This run uses the IHP SG13G2 PDK with a modified .lib file. The gates' delay, capacitance and power values were changed, so the results differ from those of the original IHP SG13G2. The other PDK files (.lef, .gds, wire RC) are unchanged.

$ cat src/rtl/mux_n_ne_1_reg.sv
// -----------------------------------------------------------------------------
// mux_n_ne_1_reg
//   Registered N-to-1 datapath multiplexer with a one-deep valid/ready output
//   stage. Two selection modes:
//     Mode=0 : explicit select, channel index taken from S
//     Mode=1 : auto-scan, channel index taken from an internal round-robin
//              pointer that advances on every accepted beat
//   Out-of-range explicit selects still deliver a beat (data forced to zero,
//   Kanali carries the offending code) and raise a sticky SelError.
//
// Ports
//   Clock     in   rising-edge clock
//   Reset_n   in   asynchronous active-low reset
//   Hyrjet    in   NUM_INPUTS*WIDTH flattened channels, channel k at [k*WIDTH +: WIDTH]
//   S         in   SEL_W explicit channel select (Mode=0)
//   Mode      in   0 = explicit select, 1 = auto-scan
//   InValid   in   upstream offers data
//   InReady   out  block can accept this cycle (combinational)
//   Dalja     out  WIDTH registered selected data
//   Kanali    out  SEL_W index of the channel held in Dalja
//   OutValid  out  Dalja/Kanali valid
//   OutReady  in   downstream accepts
//   SelError  out  sticky out-of-range select flag
//   ClrError  in   synchronous clear of SelError (a new error in the same
//                  cycle wins)
// -----------------------------------------------------------------------------
module mux_n_ne_1_reg #(
    parameter int WIDTH      = 24,
    parameter int NUM_INPUTS = 6,
    parameter int SEL_W      = 3
) (
    input  logic                        Clock,
    input  logic                        Reset_n,
    input  logic [NUM_INPUTS*WIDTH-1:0] Hyrjet,
    input  logic [SEL_W-1:0]            S,
    input  logic                        Mode,
    input  logic                        InValid,
    output logic                        InReady,
    output logic [WIDTH-1:0]            Dalja,
    output logic [SEL_W-1:0]            Kanali,
    output logic                        OutValid,
    input  logic                        OutReady,
    output logic                        SelError,
    input  logic                        ClrError
);

    // One extra bit so NUM_INPUTS == 2**SEL_W is representable.
    localparam logic [SEL_W:0]   NUM_L    = (SEL_W+1)'(NUM_INPUTS);
    localparam logic [SEL_W-1:0] LAST_IDX = SEL_W'(NUM_INPUTS - 1);

    logic [WIDTH-1:0] dalja_q,     dalja_d;
    logic [SEL_W-1:0] kanali_q,    kanali_d;
    logic             out_valid_q, out_valid_d;
    logic             sel_err_q,   sel_err_d;
    logic [SEL_W-1:0] scan_ptr_q,  scan_ptr_d;

    logic             accept;
    logic             in_range;
    logic [SEL_W-1:0] idx;
    logic [WIDTH-1:0] sel_data;

    // Skid-free one-deep stage: the slot is free when empty or draining now.
    assign InReady  = !out_valid_q || OutReady;
    assign accept   = InValid && InReady;

    assign idx      = Mode ? scan_ptr_q : S;
    assign in_range = {1'b0, idx} < NUM_L;

    // Compare-and-select over the legal channels only. Codes at or above
    // NUM_INPUTS match nothing and leave sel_data at zero, so no slice
    // outside Hyrjet is ever addressed.
    always_comb begin
        sel_data = '0;
        for (int k = 0; k < NUM_INPUTS; k++) begin
            if (idx == SEL_W'(k)) begin
                sel_data = Hyrjet[k*WIDTH +: WIDTH];
            end
        end
    end

    always_comb begin
        dalja_d     = dalja_q;
        kanali_d    = kanali_q;
        out_valid_d = out_valid_q;
        sel_err_d   = sel_err_q;
        scan_ptr_d  = scan_ptr_q;

        if (accept) begin
            dalja_d     = sel_data;
            kanali_d    = idx;
            out_valid_d = 1'b1;
        end else if (OutReady) begin
            // Drain only; data and channel index keep their last value.
            out_valid_d = 1'b0;
        end

        // The pointer only moves on scan-mode accepts, so it survives
        // excursions into explicit mode and stalls untouched.
        if (accept && Mode) begin
            scan_ptr_d = (scan_ptr_q == LAST_IDX) ? '0 : scan_ptr_q + 1'b1;
        end

        // Set has priority over clear.
        if (accept && !Mode && !in_range) begin
            sel_err_d = 1'b1;
        end else if (ClrError) begin
            sel_err_d = 1'b0;
        end
    end

    always_ff @(posedge Clock or negedge Reset_n) begin
        if (!Reset_n) begin
            dalja_q     <= '0;
            kanali_q    <= '0;
            out_valid_q <= 1'b0;
            sel_err_q   <= 1'b0;
            scan_ptr_q  <= '0;
        end else begin
            dalja_q     <= dalja_d;
            kanali_q    <= kanali_d;
            out_valid_q <= out_valid_d;
            sel_err_q   <= sel_err_d;
            scan_ptr_q  <= scan_ptr_d;
        end
    end

    assign Dalja    = dalja_q;
    assign Kanali   = kanali_q;
    assign OutValid = out_valid_q;
    assign SelError = sel_err_q;

endmodule

$ cat config.mk
export PLATFORM = ihp-sg13g2
export DESIGN_NAME = mux_n_ne_1_reg
export DESIGN_NICKNAME = d
export VERILOG_FILES = /design/src/rtl/mux_n_ne_1_reg.sv
export SDC_FILE = /design/constraint.sdc
export NUM_CORES = 1
export LEC_CHECK = 0
export BUFFER_PORTS_ARGS = -buffer_cell sg13g2_buf_2
export CAP_MARGIN = 10
export CORE_UTILIZATION = 35
export DETAILED_ROUTE_END_ITERATION = 8
export LIB_FILES = /design/modified/sg13g2_stdcell_typ_1p20V_25C.lib
export PLACE_DENSITY = 0.71
export SYNTH_ARGS = -nofsm -noshare
export SYNTH_HDL_FRONTEND = slang
export SYNTH_SLANG_ARGS = --single-unit
$ cat constraint.sdc
create_clock -name Clock -period 1 [get_ports Clock]
set_input_delay 0.1 -clock Clock [delete_from_list [all_inputs] [get_ports Clock]]
set_output_delay 0.1 -clock Clock [all_outputs]
set_load 0.05 [all_outputs]
$ cat ihp-sg13g2_excerpts/config.mk
# Excerpt of ihp-sg13g2/config.mk
# A value set with ?= is a default, which the design's own settings replace.
export DONT_USE_CELLS += \
sg13g2_lgcp_1 \
sg13g2_sighold \
sg13g2_slgcp_1 \
sg13g2_dfrbp_2
export IO_PLACER_V ?= Metal2
export IO_PLACER_H ?= Metal3
export CORE_MARGIN ?= 17.5
export PLACE_DENSITY ?= 0.65
export MIN_ROUTING_LAYER    ?= Metal2
export MAX_ROUTING_LAYER    ?= Metal5
$ cat ihp-sg13g2_excerpts/tech.lef
# Excerpt of ihp-sg13g2/lef/sg13g2_tech.lef
LAYER Metal1
  TYPE ROUTING ;
  DIRECTION HORIZONTAL ;
  PITCH 0.42 ;
  WIDTH 0.16 ;
END Metal1
LAYER Metal2
  TYPE ROUTING ;
  DIRECTION VERTICAL ;
  PITCH 0.48 ;
  WIDTH 0.20 ;
END Metal2
LAYER Metal3
  TYPE ROUTING ;
  DIRECTION HORIZONTAL ;
  PITCH 0.42 ;
  WIDTH 0.20 ;
END Metal3
LAYER Metal4
  TYPE ROUTING ;
  DIRECTION VERTICAL ;
  PITCH 0.48 ;
  WIDTH 0.20 ;
END Metal4
LAYER Metal5
  TYPE ROUTING ;
  DIRECTION HORIZONTAL ;
  PITCH 0.42 ;
  WIDTH 0.20 ;
END Metal5
# Excerpt of ihp-sg13g2/lef/sg13g2_stdcell.lef
SITE CoreSite
  CLASS CORE ;
  SIZE 0.48 BY 3.78 ;
END CoreSite
$ cat ihp-sg13g2_excerpts/setRC.tcl
# Excerpt of ihp-sg13g2/setRC.tcl
# Resistance in kohm and capacitance in pF, per um of wire. Final timing uses extracted values instead.
set_layer_rc -layer Metal2 -resistance 2.53519E-03 -capacitance 1.69121E-04
set_layer_rc -layer Metal3 -resistance 1.54329E-03 -capacitance 1.82832E-04
set_layer_rc -layer Metal4 -resistance 6.31424E-04 -capacitance 1.66454E-04
set_layer_rc -layer Metal5 -resistance 6.84051E-04 -capacitance 8.57431E-05
set_wire_rc -signal -resistance 2.07259E-03 -capacitance 1.73072E-04
set_wire_rc -clock -resistance 2.48603E-03 -capacitance 1.44812E-04
$ cat ihp-sg13g2_excerpts/modified/cells.lib
/* modified .lib: these are not the original PDK's values */
/* Excerpt of the modified library that the flow read. It holds, for a selection of cell families,
   the type with the most total area after synthesis of run 1. It also covers part of the worst
   setup path after layout of run 1. Delay tables are given for some arcs of that path, cut to the
   rows and columns near its slews and loads. Where several tables fit an arc's edges, the slowest
   sets its delay; tables that set no delay on this path are left out. The other tables are samples,
   cut to their first index points. Everything else is left out. */
/* /design/modified/sg13g2_stdcell_typ_1p20V_25C.lib (modified) */
library (sg13g2_stdcell_typ_1p20V_25C) {
  delay_model : table_lookup;
  capacitive_load_unit (1,pf);
  leakage_power_unit : "1pW";
  time_unit : "1ns";
  voltage_unit : "1V";
  input_threshold_pct_fall : 50;
  input_threshold_pct_rise : 50;
  nom_voltage : 1.2;
  output_threshold_pct_fall : 50;
  output_threshold_pct_rise : 50;
  slew_lower_threshold_pct_fall : 20;
  slew_lower_threshold_pct_rise : 20;
  slew_upper_threshold_pct_fall : 80;
  slew_upper_threshold_pct_rise : 80;
  power_lut_template (POWER_7x7ds1) {
    variable_1 : input_transition_time;
    variable_2 : total_output_net_capacitance;
  }
  lu_table_template (TIMING_DELAY_7x7ds1) {
    variable_1 : input_net_transition;
    variable_2 : total_output_net_capacitance;
  }
  power_lut_template (passive_POWER_7x1ds1) {
    variable_1 : input_transition_time;
  }
  cell (sg13g2_a221oi_1) {
    area : 14.5152;
    pin (Y) {
      direction : "output";
      function : "!((A1*A2)+(B1*B2)+C1)";
      timing () {
        related_pin : "A2";
        timing_sense : negative_unate;
        timing_type : combinational;
        when : "(A1 * B1 * !B2 * !C1)";
        cell_rise (TIMING_DELAY_7x7ds1) {
          index_1 ("0.0186, 0.0966");
          index_2 ("0.001, 0.0234");
          values ( \
            "0.115062, 0.308731", \
            "0.144421, 0.339309" \
          );
        }
      }
    }
    pin (A1) {
      direction : "input";
      capacitance : 0.00261056;
    }
    pin (A2) {
      direction : "input";
      capacitance : 0.00264217;
    }
    pin (B1) {
      direction : "input";
      capacitance : 0.00257359;
    }
    pin (B2) {
      direction : "input";
      capacitance : 0.00265812;
    }
    pin (C1) {
      direction : "input";
      capacitance : 0.00251319;
    }
  }
  cell (sg13g2_a22oi_1) {
    area : 10.8486;
    cell_leakage_power : 91.6509;
    pin (Y) {
      direction : "output";
      function : "!((A1*A2)+(B1*B2))";
      internal_power () {
        related_pin : "B2";
        rise_power (POWER_7x7ds1) {
          index_1 ("0.0186, 0.0966");
          index_2 ("0.001, 0.0234, 0.039");
          values ( \
            "0.0030705, 0.00336044, 0.00334644", \
            "0.00275628, 0.00309213, 0.00316382" \
          );
        }
      }
    }
    pin (A1) {
      direction : "input";
      capacitance : 0.00273118;
    }
    pin (A2) {
      direction : "input";
      capacitance : 0.00272421;
    }
    pin (B1) {
      direction : "input";
      capacitance : 0.00267333;
    }
    pin (B2) {
      direction : "input";
      capacitance : 0.00265354;
    }
  }
  cell (sg13g2_and2_1) {
    area : 9.072;
    cell_leakage_power : 60.5484;
    pin (X) {
      direction : "output";
      function : "(A*B)";
    }
    pin (A) {
      direction : "input";
      capacitance : 0.00226288;
    }
    pin (B) {
      direction : "input";
      capacitance : 0.00225715;
    }
  }
  cell (sg13g2_and2_2) {
    area : 10.8864;
    pin (X) {
      direction : "output";
      function : "(A*B)";
      timing () {
        related_pin : "A";
        timing_sense : positive_unate;
        timing_type : combinational;
        cell_fall (TIMING_DELAY_7x7ds1) {
          index_1 ("0.0186, 0.0966, 0.174");
          index_2 ("0.001, 0.0468, 0.078");
          values ( \
            "0.0815726, 0.156541, 0.197891", \
            "0.12621, 0.202414, 0.243993", \
            "0.156835, 0.235429, 0.276934" \
          );
        }
      }
    }
    pin (A) {
      direction : "input";
      capacitance : 0.00225939;
    }
    pin (B) {
      direction : "input";
      capacitance : 0.00227237;
    }
  }
  cell (sg13g2_buf_8) {
    area : 23.5872;
    cell_leakage_power : 588.787;
    pin (X) {
      direction : "output";
      function : "A";
      timing () {
        related_pin : "A";
        timing_sense : positive_unate;
        timing_type : combinational;
        cell_rise (TIMING_DELAY_7x7ds1) {
          index_1 ("0.0186, 0.0966");
          index_2 ("0.001, 0.1872, 0.312");
          values ( \
            "0.0497247, 0.114553, 0.153594", \
            "0.0833739, 0.149249, 0.188158" \
          );
        }
      }
    }
    pin (A) {
      direction : "input";
      capacitance : 0.00693828;
    }
  }
  cell (sg13g2_dfrbpq_1) {
    area : 48.9888;
    cell_leakage_power : 347.151;
    pin (Q) {
      direction : "output";
      function : "IQ";
    }
    pin (CLK) {
      direction : "input";
      capacitance : 0.00321283;
      internal_power () {
        rise_power (passive_POWER_7x1ds1) {
          index_1 ("0.0186, 0.0966");
          values ( \
            "0.0130352, 0.0125794" \
          );
        }
      }
    }
    pin (D) {
      direction : "input";
      capacitance : 0.00164676;
    }
    pin (RESET_B) {
      direction : "input";
      capacitance : 0.00590053;
    }
    ff (IQ,IQN) {
      clear : "RESET_B'";
      clocked_on : "CLK";
      next_state : "D";
    }
  }
  cell (sg13g2_dfrbpq_2) {
    area : 50.8032;
    pin (Q) {
      direction : "output";
      function : "IQ";
      timing () {
        related_pin : "CLK";
        timing_sense : non_unate;
        timing_type : rising_edge;
        cell_rise (TIMING_DELAY_7x7ds1) {
          index_1 ("0.0186, 0.0966");
          index_2 ("0.001, 0.0468");
          values ( \
            "0.229446, 0.327766", \
            "0.280888, 0.379195" \
          );
        }
      }
    }
    pin (CLK) {
      direction : "input";
      capacitance : 0.00322371;
    }
    pin (D) {
      direction : "input";
      capacitance : 0.001651;
    }
    pin (RESET_B) {
      direction : "input";
      capacitance : 0.00595164;
    }
    ff (IQ,IQN) {
      clear : "RESET_B'";
      clocked_on : "CLK";
      next_state : "D";
    }
  }
  cell (sg13g2_inv_1) {
    area : 5.4432;
    cell_leakage_power : 35.9118;
    pin (Y) {
      direction : "output";
      function : "!(A)";
      timing () {
        related_pin : "A";
        timing_sense : negative_unate;
        timing_type : combinational;
        cell_rise (TIMING_DELAY_7x7ds1) {
          index_1 ("0.0186, 0.0966");
          index_2 ("0.001, 0.0234");
          values ( \
            "0.024472, 0.101027", \
            "0.0474017, 0.151581" \
          );
        }
      }
    }
    pin (A) {
      direction : "input";
      capacitance : 0.00338359;
    }
  }
  cell (sg13g2_mux2_1) {
    area : 18.144;
    cell_leakage_power : 110.853;
    pin (X) {
      direction : "output";
      function : "(!S*A0)+(S*A1)";
      timing () {
        related_pin : "A1";
        timing_sense : positive_unate;
        timing_type : combinational;
        cell_fall (TIMING_DELAY_7x7ds1) {
          index_1 ("0.0186, 0.0966");
          index_2 ("0.001, 0.0234, 0.039");
          values ( \
            "0.0960236, 0.17005, 0.207192", \
            "0.127388, 0.202393, 0.239728" \
          );
        }
      }
      internal_power () {
        related_pin : "S";
        rise_power (POWER_7x7ds1) {
          index_1 ("0.0186, 0.0966, 0.174");
          index_2 ("0.001, 0.0234");
          values ( \
            "0.0137059, 0.0142806", \
            "0.013568, 0.0141136", \
            "0.0135209, 0.0139595" \
          );
        }
      }
    }
    pin (A0) {
      direction : "input";
      capacitance : 0.00275274;
    }
    pin (A1) {
      direction : "input";
      capacitance : 0.00285576;
    }
    pin (S) {
      direction : "input";
      capacitance : 0.00499981;
    }
  }
  cell (sg13g2_nand3b_1) {
    area : 12.7008;
    cell_leakage_power : 99.5478;
    pin (Y) {
      direction : "output";
      function : "!(!A_N*B*C)";
      timing () {
        related_pin : "A_N";
        timing_sense : positive_unate;
        timing_type : combinational;
        cell_rise (TIMING_DELAY_7x7ds1) {
          index_1 ("0.0186, 0.0966");
          index_2 ("0.001, 0.0234, 0.039");
          values ( \
            "0.0560061, 0.12189, 0.166089", \
            "0.0901139, 0.156643, 0.200991" \
          );
        }
      }
    }
    pin (A_N) {
      direction : "input";
      capacitance : 0.00222256;
    }
    pin (B) {
      direction : "input";
      capacitance : 0.00297309;
    }
    pin (C) {
      direction : "input";
      capacitance : 0.00298984;
    }
  }
  cell (sg13g2_nor2_2) {
    area : 10.8864;
    pin (Y) {
      direction : "output";
      function : "!(A+B)";
      timing () {
        related_pin : "B";
        timing_sense : negative_unate;
        timing_type : combinational;
        cell_fall (TIMING_DELAY_7x7ds1) {
          index_1 ("0.0186, 0.0966");
          index_2 ("0.001, 0.0234, 0.039");
          values ( \
            "0.0215352, 0.0518953, 0.0709098", \
            "0.0421103, 0.0948843, 0.11929" \
          );
        }
      }
    }
    pin (A) {
      direction : "input";
      capacitance : 0.00551315;
    }
    pin (B) {
      direction : "input";
      capacitance : 0.0053241;
    }
  }
  cell (sg13g2_nor2b_1) {
    area : 9.072;
    cell_leakage_power : 56.0109;
    pin (Y) {
      direction : "output";
      function : "!(A+!B_N)";
    }
    pin (A) {
      direction : "input";
      capacitance : 0.00277731;
    }
    pin (B_N) {
      direction : "input";
      capacitance : 0.00215263;
    }
  }
  cell (sg13g2_o21ai_1) {
    area : 9.072;
    cell_leakage_power : 78.5168;
    pin (Y) {
      direction : "output";
      function : "!((A1+A2)*B1)";
      timing () {
        related_pin : "A1";
        timing_sense : negative_unate;
        timing_type : combinational;
        cell_rise (TIMING_DELAY_7x7ds1) {
          index_1 ("0.0186, 0.0966, 0.174");
          index_2 ("0.001, 0.0234");
          values ( \
            "0.0501311, 0.16772", \
            "0.0715112, 0.192024", \
            "0.085413, 0.212824" \
          );
        }
      }
    }
    pin (A1) {
      direction : "input";
      capacitance : 0.00333783;
    }
    pin (A2) {
      direction : "input";
      capacitance : 0.00330719;
    }
    pin (B1) {
      direction : "input";
      capacitance : 0.00317753;
    }
  }
  cell (sg13g2_or2_1) {
    area : 9.072;
    cell_leakage_power : 52.8517;
    pin (X) {
      direction : "output";
      function : "(A+B)";
      timing () {
        related_pin : "A";
        timing_sense : positive_unate;
        timing_type : combinational;
        cell_rise (TIMING_DELAY_7x7ds1) {
          index_1 ("0.0186, 0.0966, 0.174");
          index_2 ("0.001, 0.0234, 0.039");
          values ( \
            "0.043966, 0.095426, 0.129304", \
            "0.0729537, 0.124822, 0.158741", \
            "0.0916477, 0.144194, 0.178081" \
          );
        }
      }
    }
    pin (A) {
      direction : "input";
      capacitance : 0.00229594;
    }
    pin (B) {
      direction : "input";
      capacitance : 0.00213632;
    }
  }
  cell (sg13g2_xnor2_1) {
    area : 14.5152;
    cell_leakage_power : 95.4358;
    pin (Y) {
      direction : "output";
      function : "!(A^B)";
      timing () {
        related_pin : "A";
        timing_sense : non_unate;
        timing_type : combinational;
        cell_rise (TIMING_DELAY_7x7ds1) {
          index_1 ("0.0186, 0.0966, 0.174");
          index_2 ("0.001, 0.0234");
          values ( \
            "0.0712589, 0.244204", \
            "0.107339, 0.286344", \
            "0.129752, 0.322741" \
          );
        }
      }
    }
    pin (A) {
      direction : "input";
      capacitance : 0.00663371;
    }
    pin (B) {
      direction : "input";
      capacitance : 0.00600421;
    }
  }
}
# results with the modified .lib
# Cells and area after synthesis of run 1, for the excerpt's cell types
synth_cells_by_type:
  columns: ["cell", "n", "total_area_um2"]
  rows:
  - ["dfrbpq_1", 32, 1567.6]
  - ["mux2_1", 50, 907.2]
  - ["a22oi_1", 41, 444.8]
  - ["a221oi_1", 17, 246.8]
  - ["buf_8", 8, 188.7]
  - ["inv_1", 27, 147.0]
  - ["o21ai_1", 13, 117.9]
  - ["and2_1", 11, 99.8]
  - ["nor2b_1", 10, 90.7]
  - ["nand3b_1", 5, 63.5]
  - ["or2_1", 2, 18.1]
  - ["xnor2_1", 1, 14.5]
  - ["other types (17)", 69, 720.3]
  - ["all cells", 286, 4627.0]

# Worst setup path after layout of run 1, arc by arc
# Loads are pin plus wire capacitance. Wire resistance can move a delay away from a plain table lookup.
layout_launch:
  path_type: "register -> register"
  launch_clock_arrival_ns: 0.1970
layout_arcs:
  columns: ["cell", "pins", "edge_in_out", "wire_delay_in_ns", "input_transition_ns", "fanout", "output_load_pF", "cell_delay_ns"]
  rows:
  - ["dfrbpq_2", "CLK->Q", "rise->rise", 0.0000, 0.0432, 3, 0.0164, 0.2788]
  - ["buf_8", "A->X", "rise->rise", 0.0002, 0.0633, 3, 0.0197, 0.0756]
  - ["nor2_2", "B->Y", "rise->fall", 0.0001, 0.0223, 1, 0.0037, 0.0263]
  - ["mux2_1", "A1->X", "fall->fall", 0.0000, 0.0336, 3, 0.0140, 0.1451]
  - ["and2_2", "A->X", "fall->fall", 0.0001, 0.0656, 6, 0.0302, 0.1564]
  - ["a221oi_1", "A2->Y", "fall->rise", 0.0007, 0.0721, 1, 0.0088, 0.2027]
  - ["a22oi_1", "B2->Y", "rise->fall", 0.0001, 0.1675, 1, 0.0031, 0.0828]
layout_capture:
  arrival_ns: 1.1660
  required_ns: 1.0171
  slack_ns: -0.1489

# results with the modified .lib
==> results_dict.tcl, run 1 <==
set metrics [dict create \
    rsz0062_at_grt "true" \
    drt_iter0_drc 153 \
    worstPathArrival_ns 1.17 \
    timing.critical_path.fanout_max 6 \
    final_common_cell "buf_2" \
    nFillCells 785 \
    setup_viol 24 \
    overflow 0 \
    multi_input_area_sq_um 2605 \
    place_congestion 0.5750 \
    min_period_over_period_pct 114.9 \
    slowest_stage "dfrbpq_2" \
    ios 183 \
    synthTopCellsByArea "dfrbpq_1 (34%), mux2_1 (20%), a22oi_1 (9.6%)" \
    first_pass_iters 5 \
    vias 3183 \
    ant_nets 0 \
    skew_ns 0.008286 \
    cp-end-kind "flop" \
    synth.distinct_cells 29 \
    clock_path_buffers 2 \
    max_freq_mhz 870.4 \
    hpwlAfterDp_microns 13650 \
    cts_buffers 9 \
    grt_usage_pct 9.269 \
    area_delta_synth_final_pct 55.35 \
    ir_worst_vdd_mv 11.71 \
    cap_viol_max_count 0 \
    hold_viol_final 0 \
    place_area_sq_um 6543 \
    fp-row-count 30 \
    viasPerCell 5.704 \
    grt_pass1_vias 3341 \
    postSynthAreaPerCell_sq_um 16.18 \
    syn_nets 439 \
    core_area_sq_um 13010 \
    antenna_cells 0 \
    yosys_warnings 1 \
    grt_pass1_wl_microns 23060 \
    hold_buffers 0 \
    start_util_pct 35.58 \
    synth_top_area_share_pct 33.88 \
    cts_sinks 32 \
    clock_latency_ns 0.20 \
    status "finished with violations" \
    final_area_sq_um 7190 \
    grt_antenna_before_repair 0 \
    pwr_density_cell_nw_per_um2 1080 \
    wl_per_cell_microns 29.23 \
    yosysTopAreaCell "dfrbpq_1" \
    setup_ws_ns -0.1489 \
    cts_tree "built" \
    fin_crit_ns 1.149 \
    layout-drive-gt1-share_pct 45.88 \
    dieArea_sq_um 22500 \
    cp-start-kind "flop" \
    worst-setup-path-type "flop to flop" \
    synth_seq_cells 32 \
    nets 706 \
    violations "negative setup slack" \
    path_cells "buf_8 > nor2_2 > mux2_1 > and2_2 > a221oi_1 > a22oi_1" \
    required_ns 1.02 \
    leakagePower_nw 263.8 \
    postSynthCellCount 286 \
    seqCellArea_sq_um 1575 \
    fp.dieH_microns 150.0 \
    remaining_drc_errors 0 \
    report.final.slew_viol_count 0 \
    tap_cells 0 \
    final_cell_mix "buf_2 (206), buf_1 (64), mux2_1 (50)" \
    holdWs_ns 0.03341 \
    yosysSeqAreaShare_pct 33.88 \
    hp-class "input pin to flop" \
    tns_ns -2.395 \
    grt_max_degree 9 \
    drv_fanout 0 \
    path_delay_family "flip-flops" \
    finalWirelength_microns 16310 \
    total_power_mw 7.768 \
    worst_slew_pin_slew_ns 0.2201 \
    final_util_pct 55.27 \
    cts_root_buf "buf_4" \
    slew-limit-headroom_pct 91.22 \
    clk_pin_slew_ns 0.04 \
    netlist_area_sq_um 4629 \
    io_buffers 182 \
    htreeDepth 3 \
    die_w_microns 150.0 \
    cp.buffers_inverters 1 \
    slowest_delay_ns 0.28 \
]
==> layer usage <==
metal   track usage (%)  routed length [microns]
Metal2            24.04                     8972
Metal3            14.14                     6864
Metal4                0                      468
Metal5                0                        2
==> through the flow <==
stage | std cells | setup slack [ns]
3_5_place_dp | 527 | -0.1811
2_1_floorplan | 286 | -0.3355
3_3_place_gp | 527 | -0.1513
6_report | 558 | -0.1489
4_1_cts | 551 | -0.1168
5_1_grt | 558 | -0.1938
==> layout make-up <==
type	count	area share [%]
clock buffer	16	2.523
timing repair buffer	280	37.29
multi-input combinational	203	36.24
inverter	27	2.044
sequential	32	21.90
==> worst register-to-register path, stage delays in order, from the launching register on <==
cell and delay [ns]:
dfrbpq_2 0.28, buf_8 0.08, nor2_2 0.03, mux2_1 0.15, and2_2 0.16, a221oi_1 0.20
a22oi_1 0.08
==> synthesized netlist by cell type <==
cell	count
nor2b_1	10
buf_1	5
buf_16	1
o21ai_1	13
nand3b_1	5
nor2b_2	1
nor3_1	2
nor2_1	6
a21o_1	3
xnor2_1	1
a21oi_2	1
and3_1	6
buf_8	8
buf_2	6
buf_4	4
a21oi_1	12
nand2_1	8
nand3_1	3
nor4_1	3
or2_1	2
and2_1	11
inv_1	27
a221oi_1	17
mux2_2	2
nand2_2	1
dfrbpq_1	32
nand2b_1	5
mux2_1	50
a22oi_1	41
==> final timing paths <==
path                                           start               endpoint  slack, ns  cells after the start
setup / recovery           scan_ptr_q[0]$_DFFE_PN0P_  Dalja[15]$_DFFE_PN0P_      -0.15                      6
min in group asynchronous                    Reset_n  Kanali[2]$_DFFE_PN0P_       0.18                      1
hold / removal                              ClrError   SelError$_DFFE_PN0P_       0.03                      2
max in group asynchronous                    Reset_n   OutValid$_DFFE_PN0P_       0.52                      2
hold reg to reg                Kanali[2]$_DFFE_PN0P_  Kanali[2]$_DFFE_PN0P_       0.36                      2
setup reg to reg           scan_ptr_q[0]$_DFFE_PN0P_  Dalja[15]$_DFFE_PN0P_      -0.15                      6
==> logic make-up after synthesis <==
kind of cell,Yosys count,share of synthesized area [%]
and+or+nand+nor,63,12.90
xor gates and xnor gates,1,0.3137
buffers and inverters,51,11.45
AOI/OAI and AO/OA,87,20.98
muxes,52,20.47
DFF,32,33.88
==> repair_timing <==
item,in CTS,in global routing
pin swaps,24,21
setup buffers,8,9
setup endpoints to repair,24,26
gates resized for setup,32,25
cloned,0,0
endpoints found under the hold margin,0,0
==> registers in the layout (all words and copies together) (netlist names) <==
register    cells
Kanali          3
Dalja          24
SelError        1
scan_ptr_q      3
OutValid        1
==> report_power, final <==
group,total (mW),internal (mW),switching (mW)
sequential,2.85,2.69,0.159
clock,0.895,0.532,0.363
combinational,4.03,2.30,1.73
total,7.77,5.52,2.25
No activity file was read; power rests on OpenSTA's default activity.
==> inputs of run 2 (changes only) <==
--- a/config.mk
+++ b/config.mk
@@ -8,9 +8,11 @@
 export BUFFER_PORTS_ARGS = -buffer_cell sg13g2_buf_2
 export CAP_MARGIN = 10
 export CORE_UTILIZATION = 35
+export CTS_CLUSTER_DIAMETER = 60
 export DETAILED_ROUTE_END_ITERATION = 8
 export LIB_FILES = /design/modified/sg13g2_stdcell_typ_1p20V_25C.lib
 export PLACE_DENSITY = 0.71
+export SETUP_SLACK_MARGIN = 0.15
 export SYNTH_ARGS = -nofsm -noshare
 export SYNTH_HDL_FRONTEND = slang
 export SYNTH_SLANG_ARGS = --single-unit
# results with the modified .lib
==> run 2 against run 1 <==
Clock-buffer cell count unchanged. Worst hold slack better by 0.00085 ns. Sequential share of layout area fell by 0.49 points. Sequential cell count stayed put. Non-clock buffer count up 5. Combinational power increased by 2%. Register-to-register slack about the same. Clock skew is 0.00054 ns lower. Setup slack worse by 0.0022 ns. First-iteration DRC count rose by 25%. The flow still finishes with violations (negative setup slack). Die area did not move. Utilization up 1.3 points.
==> results_dict.tcl, run 2 (synthesis gave the netlist of run 1 again) <==
set metrics [dict create \
    place_area_sq_um 6543 \
    clock_latency_ns 0.20 \
    grt_pass1_wl_microns 23340 \
    tap_cells 0 \
    cts_sinks 32 \
    nets 711 \
    clk_pin_slew_ns 0.04 \
    slew-limit-headroom_pct 88.43 \
    grt_usage_pct 9.368 \
    status "finished with violations" \
    nFillCells 773 \
    first_pass_iters 4 \
    layout-drive-gt1-share_pct 45.83 \
    cts_buffers 9 \
    violations "negative setup slack" \
    wl_metal2_microns 9086 \
    cp-start-kind "flop" \
    timing.critical_path.fanout_max 6 \
    viasPerCell 5.639 \
    leakagePower_nw 262.4 \
    hpwlAfterDp_microns 13650 \
    fin_crit_ns 1.151 \
    cts_root_buf "buf_4" \
    multi_input_area_sq_um 2605 \
    grt_antenna_before_repair 0 \
    io_buffers 182 \
    largest_reg_flops 24 \
    report.final.slew_viol_count 0 \
    setup_viol 24 \
    slowest_stage "dfrbpq_2" \
    final_cell_mix "buf_2 (200), buf_1 (67), mux2_1 (50)" \
    htreeDepth 3 \
    remaining_drc_errors 0 \
    die_w_microns 150.0 \
    hold_buffers 0 \
    path_cells "buf_8 > nor2_2 > mux2_1 > and2_2 > a221oi_1 > a22oi_1" \
    area_delta_synth_final_pct 58.92 \
    route.metal3.wl_microns 6811 \
    ios 183 \
    dpl_worst_slack_ns -0.1811 \
    wl_per_cell_microns 28.95 \
    drt_iter0_drc 192 \
    total_power_mw 7.845 \
    hold_viol_final 0 \
    worstPathArrival_ns 1.17 \
    rsz0062_at_grt "true" \
    antenna_cells 0 \
    start_util_pct 35.58 \
    drv_fanout 0 \
    fp.dieH_microns 150.0 \
    skew_ns 0.007750 \
    dr_wl_metal4_microns 400 \
    dieArea_sq_um 22500 \
    overflow 0 \
    setup_ws_ns -0.1510 \
    final_util_pct 56.54 \
    min_period_over_period_pct 115.1 \
    seqCellArea_sq_um 1575 \
    cap_viol_max_count 0 \
    ant_nets 0 \
    finalWirelength_microns 16300 \
    final_common_cell "buf_2" \
    clock_path_buffers 2 \
    cp-end-kind "flop" \
    pwr_density_cell_nw_per_um2 1067 \
    max_freq_mhz 868.8 \
    tns_ns -2.473 \
    cts_tree "built" \
    core_area_sq_um 13010 \
    grt_max_degree 9 \
    ir_worst_vdd_mv 10.18 \
    hp-class "input pin to flop" \
    final_area_sq_um 7356 \
    grt_pass1_vias 3367 \
    vias 3175 \
    worst_slew_pin_slew_ns 0.2901 \
    place_congestion 0.5750 \
    required_ns 1.02 \
    fp-row-count 30 \
    slowest_delay_ns 0.28 \
    worst-setup-path-type "flop to flop" \
]
==> run 2: cell types whose count changed in the layout (fill, tap and decap cells not counted), sizes merged <==
cell  delta
buf      +5
==> run 2: metrics by stage <==
stage	hold WS, ns	cells
after global placement	0.2386	527
after global routing	0.01379	563
after CTS	0.02644	558
after detailed placement	0.2406	527
final	0.03426	563
after floorplan	0.1842	286
==> run 2: layout make-up <==
| type | instances | area share [%] |
|---|---|---|
| clock buffer | 16 | 2.467 |
| inverter | 27 | 1.998 |
| multi-input combinational | 203 | 35.42 |
| sequential | 32 | 21.41 |
| timing repair buffer | 285 | 38.70 |
==> run 2: timing repair <==
item / in CTS / in global routing
resized for setup: 46 / 24
pin swaps: 28 / 17
endpoints found under the setup margin: 32 / 32
setup buffers: 15 / 5
==> run 2: worst paths after layout <==
path | from | depth (start not counted) | slack, ns | to
hold / removal | ClrError | 2 | 0.03 | SelError$_DFFE_PN0P_
min in group asynchronous | Reset_n | 1 | 0.18 | Kanali[2]$_DFFE_PN0P_
setup reg to reg | scan_ptr_q[0]$_DFFE_PN0P_ | 6 | -0.15 | Dalja[15]$_DFFE_PN0P_
setup / recovery | scan_ptr_q[0]$_DFFE_PN0P_ | 6 | -0.15 | Dalja[15]$_DFFE_PN0P_
max in group asynchronous | Reset_n | 2 | 0.52 | OutValid$_DFFE_PN0P_
hold reg to reg | Kanali[0]$_DFFE_PN0P_ | 2 | 0.36 | Kanali[0]$_DFFE_PN0P_
==> run 2: per-layer routing <==
metal   track usage, %  up-vias  share of wire, %
Metal2           24.45     1468                56
Metal3           14.17       75                42
Metal1               -     1632                 -
Metal4               0        0               2.5
Metal5               0        -                 0
==> run 2: where the power goes <==
group	internal (mW)	total, mW	switching (mW)
combinational	2.37	4.10	1.74
clock	0.532	0.897	0.365
sequential	2.69	2.85	0.160
total	5.58	7.85	2.26
==> run 2: critical path, delay by kind of cell, from the launching register on <==
family,cells,cell delay [ns]
flops,1,0.28
buf+inv,1,0.08
simple gates,2,0.19
mux,1,0.14
compound gates,2,0.29
==> inputs of run 3 (changes only) <==
--- a/config.mk
+++ b/config.mk
@@ -11,7 +11,7 @@
 export CTS_CLUSTER_DIAMETER = 60
 export DETAILED_ROUTE_END_ITERATION = 8
 export LIB_FILES = /design/modified/sg13g2_stdcell_typ_1p20V_25C.lib
-export PLACE_DENSITY = 0.71
+export PLACE_DENSITY = 0.68
 export SETUP_SLACK_MARGIN = 0.15
 export SYNTH_ARGS = -nofsm -noshare
 export SYNTH_HDL_FRONTEND = slang
# results with the modified .lib
==> run 3 against run 2 <==
The run still ends with negative setup slack unresolved. Worst hold slack improved by 0.0042 ns. Non-clock buffer count increased by 22. Register-to-register slack about the same. Cell count increased by 3.9%. Sequential cell count unchanged. Wire length increased by 1.7%. Largest power group unchanged. Highest routed layer unchanged.
==> results_dict.tcl, run 3 (synthesis gave the netlist of run 1 again) <==
set metrics [dict create \
    slowest_delay_ns 0.26 \
    core_area_sq_um 13010 \
    placedCellCount 528 \
    setup_viol 24 \
    ant_nets 0 \
    worstPathArrival_ns 1.16 \
    crit_path_frequent_cell "a22oi_1" \
    drv_fanout 0 \
    io_buffers 182 \
    final_cell_mix "buf_2 (207), buf_1 (82), mux2_1 (50)" \
    metal4_usage_pct 0 \
    clock_latency_ns 0.19 \
    die_w_microns 150.0 \
    viasPerCell 5.552 \
    cts_tree "built" \
    grt_pass1_wl_microns 23490 \
    report.final.slew_viol_count 0 \
    nFillCells 780 \
    final_util_pct 58.30 \
    status "finished with violations" \
    grt_usage_pct 9.386 \
    clock_path_buffers 2 \
    skew_ns 0.006176 \
    slew-limit-headroom_pct 87.76 \
    clk_pin_slew_ns 0.04 \
    use_metal2_pct 23.78 \
    hold_buffers 0 \
    ir_worst_vdd_mv 16.15 \
    place_area_sq_um 6554 \
    r2r_start "scan_ptr_q[0]$_DFFE_PN0P_" \
    layout-drive-gt1-share_pct 46.67 \
    setup_ws_ns -0.1511 \
    hp-class "input pin to flop" \
    first_pass_iters 4 \
    endpoint "Dalja[5]$_DFFE_PN0P_" \
    required_ns 1.01 \
    hold_viol_final 0 \
    pwr_density_cell_nw_per_um2 1054 \
    grt_antenna_before_repair 0 \
    ios 183 \
    leakagePower_nw 251.4 \
    fp.dieH_microns 150.0 \
    cts_root_buf "buf_4" \
    overflow 0 \
    hpwlAfterDp_microns 13610 \
    dieArea_sq_um 22500 \
    final_common_cell "buf_2" \
    htreeDepth 3 \
    min-delay-start "ClrError" \
    r2r_slack_ns -0.15 \
    path_cells "mux2_2 > buf_2 > buf_8 > buf_16 > mux2_1 > a22oi_1 > a22oi_1" \
    multi_input_area_sq_um 2638 \
    fin_crit_ns 1.151 \
    largest_reg_flops 24 \
    grt.busiest_layer "Metal2" \
    violations "negative setup slack" \
    timing.critical_path.fanout_max 6 \
    remaining_drc_errors 0 \
    antenna_cells 0 \
    place_congestion 0.5670 \
    finalWirelength_microns 16580 \
    wl_per_cell_microns 28.34 \
    cts_buffers 9 \
    rsz0062_at_grt "true" \
    fp-row-count 30 \
    min_period_over_period_pct 115.1 \
    cp-start-kind "flop" \
    rr_worst_depth 7 \
    drt_iter0_drc 181 \
    cp-end-kind "flop" \
    cap_viol_max_count 0 \
    final_area_sq_um 7584 \
    nets 733 \
    grt_max_degree 9 \
    dpl_worst_slack_ns -0.1923 \
    cts_sinks 32 \
    worst_slew_pin_slew_ns 0.3068 \
    reg2reg_to "Dalja[5]$_DFFE_PN0P_" \
    fin_cells 585 \
    startpoint "scan_ptr_q[0]$_DFFE_PN0P_" \
    vias 3248 \
    grt_util_metal3_pct 14.76 \
    worst-setup-path-type "flop to flop" \
    area_delta_synth_final_pct 63.86 \
    max_freq_mhz 868.8 \
    seqCellArea_sq_um 1575 \
    slowest_stage "dfrbpq_2" \
    grt_pass1_vias 3410 \
    tap_cells 0 \
    start_util_pct 35.58 \
]
## run 3: cell types whose count changed in the layout (fill, tap and decap cells not counted), moves of 2 or more
cell | previous run | this run
nand2_1 | 6 | 3
a21oi_1 | 11 | 6
nand2_2 | 3 | 6
nor2b_2 | 3 | 1
buf_1 | 67 | 82
a21oi_2 | 2 | 7
nor2b_1 | 8 | 10
buf_2 | 200 | 207
## run 3: layout make-up
cell class	instances	area share, %
repair buffers	307	40.10
multi-input cells	203	34.78
flip-flops and latches	32	20.77
clock buffers	16	2.392
inverters	27	1.962
## run 3: report_power, final
group          switching [mW]  internal [mW]
registers               0.161           2.69
logic                    1.77           2.48
clock network           0.366          0.532
## run 3: critical path: cells and delay by family, from the launching register on
kind | cells | cell delay [ns]
flops | 1 | 0.26
mux | 2 | 0.31
compound gates | 2 | 0.17
buf+inv | 3 | 0.23
## run 3: worst min path at each step
stage / to / slack [ns] / cells after the start
2_1_floorplan: SelError$_DFFE_PN0P_ / 0.18 / 1
3_3_place_gp: SelError$_DFFE_PN0P_ / 0.24 / 2
3_5_place_dp: SelError$_DFFE_PN0P_ / 0.24 / 2
4_1_cts: SelError$_DFFE_PN0P_ / 0.03 / 2
5_1_grt: SelError$_DFFE_PN0P_ / 0.03 / 2
6_report: SelError$_DFFE_PN0P_ / 0.04 / 2
## run 3: per-stage QoR
step	setup TNS (ns)	total power, mW	hold WS (ns)
after global routing	-4.069	8.353	0.02590
after global placement	-2.645	6.133	0.2379
after floorplan	-7.442	5.338	0.1842
after detailed placement	-3.748	6.203	0.2408
final	-2.601	7.995	0.03849
after CTS	-2.286	7.692	0.02915
## run 3: per-layer routing
layer	up-vias	share of wire, %	wire length [microns]
Metal5	-	0	0
Metal4	0	2.4	406
Metal3	81	42	6962
Metal2	1487	56	9212
Metal1	1680	-	-
## run 3: repair_timing
action                     4_1_cts  5_1_grt
gates resized for setup         57       34
setup endpoints to repair       32       33
pin swaps                       36       31
gates cloned                     0        0
setup buffers                   27       14
